==> src/rtl/fpu_pkg.sv <==
`default_nettype none
// +----------------------------------------------------------------------------+
// | Module      : fpu_pkg                                                      |
// | Description : Shared FP rounding/exception encodings and response record.  |
// | Revision    : 1.0 - initial release                                        |
// +----------------------------------------------------------------------------+
package fpu_pkg;

    localparam logic [1:0] FP_ROUND_RNE = 2'b00;
    localparam logic [1:0] FP_ROUND_RTZ = 2'b01;
    localparam logic [1:0] FP_ROUND_RDN = 2'b10;
    localparam logic [1:0] FP_ROUND_RUP = 2'b11;

    localparam int FP_EXC_WIDTH = 5;
    localparam logic [FP_EXC_WIDTH-1:0] FP_INVALID   = 5'b10000;
    localparam logic [FP_EXC_WIDTH-1:0] FP_DIVZERO   = 5'b01000;
    localparam logic [FP_EXC_WIDTH-1:0] FP_OVERFLOW  = 5'b00100;
    localparam logic [FP_EXC_WIDTH-1:0] FP_UNDERFLOW = 5'b00010;
    localparam logic [FP_EXC_WIDTH-1:0] FP_INEXACT   = 5'b00001;

    // Record is sized for the widest supported format; users zero-extend into it.
    localparam int FP_MAX_WIDTH = 64;
    localparam int FP_MAX_IDW   = 8;

    typedef struct packed {
        logic [FP_MAX_IDW-1:0]   id;
        logic [FP_MAX_WIDTH-1:0] result;
        logic [FP_EXC_WIDTH-1:0] exception;
    } fp_resp_t;

endpackage
`default_nettype wire

==> src/rtl/fp_resp_fifo.sv <==
`default_nettype none
// +----------------------------------------------------------------------------+
// | Module      : fp_resp_fifo                                                 |
// | Description : Synchronous FIFO of fp_resp_t entries with occupancy output. |
// | Revision    : 1.0 - initial release                                        |
// +----------------------------------------------------------------------------+
module fp_resp_fifo
    import fpu_pkg::*;
#(
    parameter int DEPTH = 2
) (
    input  logic                     clk,
    input  logic                     rst,
    input  logic                     i_wr_en,
    input  fp_resp_t                 i_wr_data,
    input  logic                     i_rd_en,
    output fp_resp_t                 o_rd_data,
    output logic                     o_empty,
    output logic                     o_full,
    output logic [$clog2(DEPTH):0]   o_count
);

    localparam int c_ptr_w = $clog2(DEPTH);
    localparam logic [c_ptr_w-1:0] c_ptr_one = c_ptr_w'(1);
    localparam logic [c_ptr_w:0]   c_cnt_one = (c_ptr_w+1)'(1);
    localparam logic [c_ptr_w:0]   c_full    = (c_ptr_w+1)'(DEPTH);

    fp_resp_t           r_mem [DEPTH];
    logic [c_ptr_w-1:0] r_wr_ptr;
    logic [c_ptr_w-1:0] r_rd_ptr;
    logic [c_ptr_w:0]   r_count;
    logic               w_pop;

    assign o_empty   = (r_count == '0);
    assign o_full    = (r_count == c_full);
    assign o_count   = r_count;
    assign o_rd_data = r_mem[r_rd_ptr];
    assign w_pop     = i_rd_en && !o_empty;

    always_ff @(posedge clk) begin
        if (i_wr_en) begin
            r_mem[r_wr_ptr] <= i_wr_data;
        end
    end

    // Power-of-two depth lets the pointers wrap by natural overflow.
    always_ff @(posedge clk) begin
        if (rst) begin
            r_wr_ptr <= '0;
            r_rd_ptr <= '0;
            r_count  <= '0;
        end else begin
            assert (!(i_wr_en && o_full)) else $error("fp_resp_fifo: write while full");
            if (i_wr_en) begin
                r_wr_ptr <= r_wr_ptr + c_ptr_one;
            end
            if (w_pop) begin
                r_rd_ptr <= r_rd_ptr + c_ptr_one;
            end
            case ({i_wr_en, w_pop})
                2'b10:   r_count <= r_count + c_cnt_one;
                2'b01:   r_count <= r_count - c_cnt_one;
                default: r_count <= r_count;
            endcase
        end
    end

endmodule
`default_nettype wire

==> src/rtl/fp_mul_arbiter.sv <==
`default_nettype none
// +----------------------------------------------------------------------------+
// | Module      : fp_mul_arbiter                                               |
// | Description : Round-robin share of one 2-cycle FP multiplier, in-order     |
// |               tagged responses with credit-based backpressure.             |
// | Revision    : 1.0 - initial release                                        |
// +----------------------------------------------------------------------------+
module fp_mul_arbiter
    import fpu_pkg::*;
#(
    parameter int  NUM_REQ    = 4,
    parameter int  exp_width  = 8,
    parameter int  frac_width = 23,
    parameter int  RESP_DEPTH = 2,
    localparam int IDW        = (NUM_REQ > 1) ? $clog2(NUM_REQ) : 1,
    localparam int FPW        = exp_width + frac_width + 1
) (
    input  logic                   clk,
    input  logic                   rst,
    input  logic [NUM_REQ-1:0]     req_valid,
    output logic [NUM_REQ-1:0]     req_ready,
    input  logic [NUM_REQ*FPW-1:0] req_op1,
    input  logic [NUM_REQ*FPW-1:0] req_op2,
    input  logic [NUM_REQ*2-1:0]   req_round_mode,
    output logic                   resp_valid,
    input  logic                   resp_ready,
    output logic [IDW-1:0]         resp_id,
    output logic [FPW-1:0]         resp_result,
    output logic [4:0]             resp_exception,
    output logic                   mul_en,
    output logic [FPW-1:0]         mul_op1,
    output logic [FPW-1:0]         mul_op2,
    output logic [1:0]             mul_round_mode,
    input  logic [FPW-1:0]         mul_result,
    input  logic [4:0]             mul_exception
);

    localparam int c_cnt_w = $clog2(RESP_DEPTH) + 1;
    localparam logic [c_cnt_w:0] c_depth   = (c_cnt_w+1)'(RESP_DEPTH);
    localparam logic [IDW-1:0]   c_last_id = IDW'(NUM_REQ - 1);

    if (NUM_REQ < 1 || IDW > FP_MAX_IDW || FPW > FP_MAX_WIDTH || RESP_DEPTH < 2
        || (RESP_DEPTH & (RESP_DEPTH - 1)) != 0) begin : g_bad_cfg
        $error("fp_mul_arbiter: unsupported parameterization");
    end

    logic [IDW-1:0]     r_rr_ptr;
    logic               r_s1_valid;
    logic [IDW-1:0]     r_s1_id;
    logic [IDW-1:0]     w_grant;
    logic [IDW-1:0]     w_next_ptr;
    int                 w_scan;
    logic               w_any;
    logic               w_pop;
    logic               w_can_issue;
    logic               w_issue;
    logic [c_cnt_w:0]   w_occ;
    logic [c_cnt_w-1:0] w_fifo_count;
    logic               w_fifo_empty;
    logic               w_fifo_full;
    fp_resp_t           w_wr_data;
    fp_resp_t           w_rd_data;
    logic               w_unused_rd;

    // Count the same-cycle pop so a 2-deep buffer sustains one op per cycle.
    assign w_pop       = resp_valid & resp_ready;
    assign w_occ       = {1'b0, w_fifo_count} + {{c_cnt_w{1'b0}}, r_s1_valid}
                         - {{c_cnt_w{1'b0}}, w_pop};
    assign w_can_issue = (w_occ < c_depth);
    assign w_issue     = !rst && w_can_issue && w_any;

    // Scan from the far end so the index closest to r_rr_ptr wins last.
    always_comb begin
        w_any  = 1'b0;
        w_scan = 0;
        for (int k = NUM_REQ - 1; k >= 0; k--) begin
            if (req_valid[(int'(r_rr_ptr) + k) % NUM_REQ]) begin
                w_any  = 1'b1;
                w_scan = (int'(r_rr_ptr) + k) % NUM_REQ;
            end
        end
    end

    assign w_grant    = IDW'(w_scan);
    assign w_next_ptr = (w_grant == c_last_id) ? '0 : w_grant + IDW'(1);

    always_comb begin
        req_ready = '0;
        for (int i = 0; i < NUM_REQ; i++) begin
            req_ready[i] = w_issue && (w_grant == IDW'(i));
        end
    end

    assign mul_en         = w_issue;
    assign mul_op1        = req_op1[int'(w_grant)*FPW +: FPW];
    assign mul_op2        = req_op2[int'(w_grant)*FPW +: FPW];
    assign mul_round_mode = req_round_mode[int'(w_grant)*2 +: 2];

    always_ff @(posedge clk) begin
        if (rst) begin
            r_rr_ptr   <= '0;
            r_s1_valid <= 1'b0;
            r_s1_id    <= '0;
        end else begin
            r_s1_valid <= w_issue;
            r_s1_id    <= w_grant;
            if (w_issue) begin
                r_rr_ptr <= w_next_ptr;
            end
        end
    end

    always_comb begin
        w_wr_data           = '0;
        w_wr_data.id        = FP_MAX_IDW'(r_s1_id);
        w_wr_data.result    = FP_MAX_WIDTH'(mul_result);
        w_wr_data.exception = mul_exception;
    end

    fp_resp_fifo #(
        .DEPTH (RESP_DEPTH)
    ) u_resp_fifo (
        .clk       (clk),
        .rst       (rst),
        .i_wr_en   (r_s1_valid),
        .i_wr_data (w_wr_data),
        .i_rd_en   (resp_ready),
        .o_rd_data (w_rd_data),
        .o_empty   (w_fifo_empty),
        .o_full    (w_fifo_full),
        .o_count   (w_fifo_count)
    );

    assign resp_valid     = !w_fifo_empty;
    assign resp_id        = w_rd_data.id[IDW-1:0];
    assign resp_result    = w_rd_data.result[FPW-1:0];
    assign resp_exception = w_rd_data.exception;
    assign w_unused_rd    = ^{w_rd_data, w_fifo_full};

endmodule
`default_nettype wire

==> config.mk <==
export PLATFORM = ihp-sg13g2
export DESIGN_NAME = fp_mul_arbiter
export DESIGN_NICKNAME = d
export VERILOG_FILES = /design/src/rtl/fpu_pkg.sv /design/src/rtl/fp_resp_fifo.sv /design/src/rtl/fp_mul_arbiter.sv
export SDC_FILE = /design/constraint.sdc
export NUM_CORES = 1
export LEC_CHECK = 0
export ABC_CLOCK_PERIOD_IN_PS = 2450
export BUFFER_PORTS_ARGS = -buffer_cell sg13g2_buf_1
export CAP_MARGIN = 25
export CORE_MARGIN = 20
export CORE_UTILIZATION = 40
export CTS_BUF_LIST = sg13g2_buf_4 sg13g2_buf_8
export DETAILED_ROUTE_END_ITERATION = 6
export GPL_ROUTABILITY_DRIVEN = 0
export PLACE_DENSITY_LB_ADDON = 0.15
export REMOVE_ABC_BUFFERS = 1
export SYNTH_ARGS = -nofsm -noshare
export SYNTH_HDL_FRONTEND = slang
export SYNTH_SLANG_ARGS = --single-unit
==> constraint.sdc <==
create_clock -name clk -period 2.45 [get_ports clk]
set_input_delay 0.735 -clock clk [delete_from_list [all_inputs] [get_ports clk]]
set_output_delay 0.735 -clock clk [all_outputs]
set_load 0.03 [all_outputs]
Word level (Yosys, flattened, before mapping)
Memories as Yosys holds them, arrays and structs flattened. A register that Yosys moved wholly into a read port is not among the register bits. Cells that the tools add are included. Widths: inputs -> output; s select.

$lt $le $gt $ge: 5. Add/sub/neg operators: 10. Shift-type cells: 3. Muxes and demuxes: 25. Divide/modulo/power cells: 0. Reductions and logical operators: 15. Equal/unequal tests: 5. Multipliers: 0. Bitwise logic cells: 4.

Operator list (count): $shiftx 128x8->32 (2); $mux 1 (15); $lt 3x4->1 const B (3); $mux 2 (5); $bmux 1 s2 (4); $shiftx 8x4->2 (1); $logic_and 1x1->1 (7); $add 2x1->2 const B (3); $eq 2x2->1 const B (3); $reduce_or 2->1 (3); $add 2x2->2 const B (2); $eq 2x1->1 const B (2); $logic_not 2->1 (2); $pmux 2 s2 (1); $add 2x1->3 (1); $and 1x1->1 const A (3); $lt 2x3->1 const B (1); $lt 3x2->1 const B (1); $sub 3x1->3 (1); $add 1x1->1 const B (2); $logic_not 1->1 (2); $reduce_bool 2->1 (1); $sub 2x1->2 const B (1); $and 1x1->1 (1).

Bits in latches: 0. Register bits: 9. ROM bits: 0. Memories kept: 1. Logic and storage cells: 74. Bits in writable memories: 78. Bits of input ports: 308.

Memory list: u_resp_fifo.r_mem (depth 2, width 39, read ports 1, clocked after memory_dff 1, wr ports 1, line fp_resp_fifo.sv:28) `fp_resp_t r_mem [DEPTH];`.

Depth between registers and ports, before layout
Depth after elaboration: 12. Depth in mapped cells: 7.

Cells and area by module
Synthesis repeated with hierarchy kept, for this count alone.

Cells, all modules: 573. Area, all modules: 16344.1 um2.

Modules (own cells, without submodules): fp_resp_fifo (seq. area each 7789.2 um2, instances 1, area an instance 12826.0 um2, cells each 439); fp_mul_arbiter (seq. area each 244.9 um2, instances 1, area an instance 3518.1 um2, cells each 134).

Worst setup path before layout
No wires, ideal clock.

Kind: input-to-output. Start point: in req_valid[2]. End point: out req_ready[0]. Stages on the path: 7. Path slack: 0.090 ns. Arrival: 1.625 ns. Path through: nor2b_1 a221oi_1 nor2b_2 buf_8 buf_16 buf_16 nor3_1.

Cells in the longest elaborated chain, start to end: 9.

RTL lines: from (decl) (line fp_mul_arbiter.sv:20) `input logic [NUM_REQ-1:0] req_valid,`; $bmux 1 s2 (line fp_mul_arbiter.sv:77) `if (req_valid[(int'(r_rr_ptr) + k) % NUM_REQ]) begin`; $mux 1 (not written as such) (2 in series) (line fp_mul_arbiter.sv:77); $mux 2 / $mux 1 (equally long branches) (4 in series) (line fp_mul_arbiter.sv:77); $logic_not 2->1 / $logic_and 1x1->1 (equally long branches) (line fp_mul_arbiter.sv:90, fp_mul_arbiter.sv:70); $logic_and 1x1->1 * (line fp_mul_arbiter.sv:90) `req_ready[i] = w_issue && (w_grant == IDW'(i));`; to (decl) (line fp_mul_arbiter.sv:21) `output logic [NUM_REQ-1:0] req_ready,`.

Every way passes the cells marked *; elsewhere a longest branch is shown, timed or not. The select of a mux whose other input is x is not followed.

Worst setup path after layout
Start point: in req_valid[1]. End point: out mul_op2[8].

Cells in the longest elaborated chain, start to end: 8.

RTL lines: $bmux 1 s2 (line fp_mul_arbiter.sv:77); $mux 1 (not written as such) (2 in series) (line fp_mul_arbiter.sv:77); $mux 2 (3 in series) (line fp_mul_arbiter.sv:77); $mux 2 * (line fp_mul_arbiter.sv:77); $shiftx 128x8->32 * (line fp_mul_arbiter.sv:96) `assign mul_op2 = req_op2[int'(w_grant)*FPW +: FPW];`; to (decl) (line fp_mul_arbiter.sv:32) `output logic [FPW-1:0] mul_op2,`.

Marked as above.

==> run metrics <==
status=finished, violations left; failing checks=max-fanout violations, negative setup slack; diodes inserted=0; GR Overflow Total=0; Synth top cells by count=119 x mux2_1, 88 x dfrbpq_1, 66 x mux4_1; WP buf/inv=6; H-tree Lvls=4; TAP cells=0; Hold Crit Depth=1; most frequent cell after synthesis=mux2_1; root buffer cell=buf_8; Cell Area, Synth=10,200 sq um; Ports=419; clk_skew=3.43 ps; Worst Hold Class=flip-flop to flip-flop; top cell family by delay on the critical path=buffers and inverters; Synth top area share=42.1%; FF-to-FF Start=r_s1_valid; worst path arrival time=1790 ps; CP most frequent cell=buf_2; pwr dens=364 nW/um^2; Post-Route Utilization=65.3%; f_max=396 MHz; synthesized flop and latch total=88; setup violators final=54; layout net count=1,239; initial antenna violation count=0; pin count of the biggest net entering global routing=17; Starting Density=41.3%; first drt pass iteration count=4; die height=200 um; max-cap violations=0; worst rel slew slack=86.8%; part of the Yosys area used for sequential elements=42.1%; final worst slack=-74.8 ps; HP Start=r_s1_id[0]; clock share of power=14.9%; Slew Viols, Final=0; fraction of layout cells with a size suffix above 1=15.2%; wire length per cell=38.5 um; Clock Sink Count=88; Yosys warning total=1; total CTS buffers=17; PortBufs=418; Synth area leaders=dfrbpq_1 42%, mux4_1 25%, mux2_1 21%, buf_16 5.3%, nor2_1 0.92%; worst-path cell chain=buf_2 > buf_1 > o21ai_1 > nor2b_2 > buf_2 > buf_8 > buf_2 > mux4_1 > buf_4; Clk Latency, worst-skew pair=230 ps; final HPWL from detailed placement=31,300 um; storage element area=4310 sq um; DRC violations left=0; fill count=1,145; worst vdd ir=3.50 mV; clk buf depth=2; hold violation count in the final report=0; Switch Pwr=1.51 mW; unrepaired setup endpoints after global routing=yes; reg2reg path depth=5; CTS tree=built; Mean Syn Cell Area=28.6 sq um; slowest stage delay, CP=190 ps; Vias/cell=5.63; largest area contributor in the netlist=dfrbpq_1; antenna viol nets, final=0; area of the multi-input gates=5170 sq um; Pint=4.37 mW; die area=40,000 sq um; max-fanout violation count=1; detailed-route via count=5,278; core area=24,800 sq um; leakage power=696 nW; WL final=36,100 um; final period utilization=103%; critical path class=input pin to output port; row cnt=41; CP required=1710 ps; Hold Path Sink=u_resp_fifo.r_mem[1][37]; sequential share of power=43.4%; Logic pwr share=41.6%; Area Overhead vs Synth=57.9%; worst slew pin tran=332 ps; CP startpoint kind=input pin; GRT Total Usage=11.6%; first-pass GRT wire length=49,300 um; Final min period=2520 ps; FF-to-FF setup slack=1080 ps; Die Width=200 um; Yosys cell types=28; ys flop type=dfrbpq_1; vias in the first global route=5,726; Critical Path Fanout Max=4; Mapped Cells=358; endpoint type of the worst setup path=output port; # hold bufs at CTS=0; Worst-path clk slew=30 ps; initial DRC count=343; tightest hold margin=314 ps; switching share of power=25.8%; FF-to-FF End=u_resp_fifo.r_mem[0][34]; slowest stage cell, crit path=nor2b_2
==> layout make-up <==
type	instances	area share (%)
inverters	5	0.168
flip-flops and latches	88	26.7
clock inverters	8	0.269
clock buffers	17	2.48
repair buffers	498	34.5
multi-input cells	233	32.0
tie cells	88	3.95
==> stage by stage <==
| step | cells | cell area, sq um | power, mW | setup WS, ps | setup TNS (ps) |
|---|---|---|---|---|---|
| final | 937 | 16200 | 5.88 | -74.8 | -1310 |
| after global routing | 937 | 16200 | 6.11 | -118 | -4710 |
| after CTS | 932 | 15600 | 5.75 | -58.6 | -1150 |
| after detailed placement | 896 | 13900 | 4.48 | -250 | -10430 |
| after global placement | 896 | 13900 | 4.43 | -183 | -6510 |
| after floorplan | 414 | 10100 | 3.96 | -1820 | -125530 |
==> power groups by stage <==
stage	Clock [mW]	Combinational, mW	Sequential, mW
6_report	0.879	2.45	2.55
5_1_grt	0.963	2.56	2.59
4_1_cts	0.905	2.28	2.56
3_5_place_dp	0	1.90	2.58
3_3_place_gp	0	1.87	2.56
2_1_floorplan	0	1.42	2.54
==> how the worst max path moves through the flow <==
stage                            start           to  slack, ps  cells after the start
after floorplan           req_valid[2]   mul_op1[0]      -1820                      4
after global placement    req_valid[0]  mul_op1[17]       -180                      8
after detailed placement  req_valid[0]  mul_op1[17]       -250                      8
after CTS                 req_valid[0]   mul_op1[1]        -60                      9
after global routing      req_valid[2]   mul_op2[8]       -120                     10
final                     req_valid[1]   mul_op2[8]        -70                      9
==> metal layers <==
metal	vias up	GRT usage, %	routed length, um
Metal1	2608	-	-
Metal2	2489	27.7	17900
Metal3	179	19.1	16800
Metal4	2	0.871	1420
Metal5	-	0	41
==> registers in the layout, indices dropped and copies added (netlist names), named ones only <==
| name | count |
|---|---|
| u_resp_fifo.r_mem | 78 |
| r_rr_ptr | 2 |
| r_s1_id | 2 |
| u_resp_fifo.o_count | 2 |
| r_s1_valid | 1 |
| u_resp_fifo.r_rd_ptr | 1 |
| u_resp_fifo.r_wr_ptr | 1 |
==> repair_timing <==
action,4_1_cts,5_1_grt
endpoints found under the setup margin,70,70
gates resized for setup,195,60
setup buffers,11,6
pin swaps,2,5
==> placed cells by master (no fill, tap or decap), types with 2 or more instances in the layout <==
cell type  instances
mux4_1            66
nor3_2             2
buf_8             95
nor2_1            12
nor2b_2            4
a21oi_1            3
o21ai_1            2
nor2b_1            3
nor3_1             3
a21oi_2            2
nor4_1             2
mux2_1           119
buf_4              8
buf_2             12
xor2_1             2
buf_16            16
buf_1            384
dfrbpq_1          88
tiehi             88
nand2_1            3
inv_1             13
==> cells by family (layout without fill, tap and decap cells) <==
| group | after synthesis | count (layout) | synth area share, % |
|---|---|---|---|
| other | 1 | 88 | 0.0709 |
| flip-flops | 88 | 88 | 42.1 |
| AND/OR/NAND/NOR | 36 | 36 | 3.21 |
| buffers and inverters | 36 | 528 | 7.62 |
| XOR/XNOR | 3 | 3 | 0.425 |
| multiplexers | 185 | 185 | 45.6 |
| AO/OA/AOI/OAI | 9 | 9 | 0.939 |
Note: power is estimated with default switching activity, not from simulation.
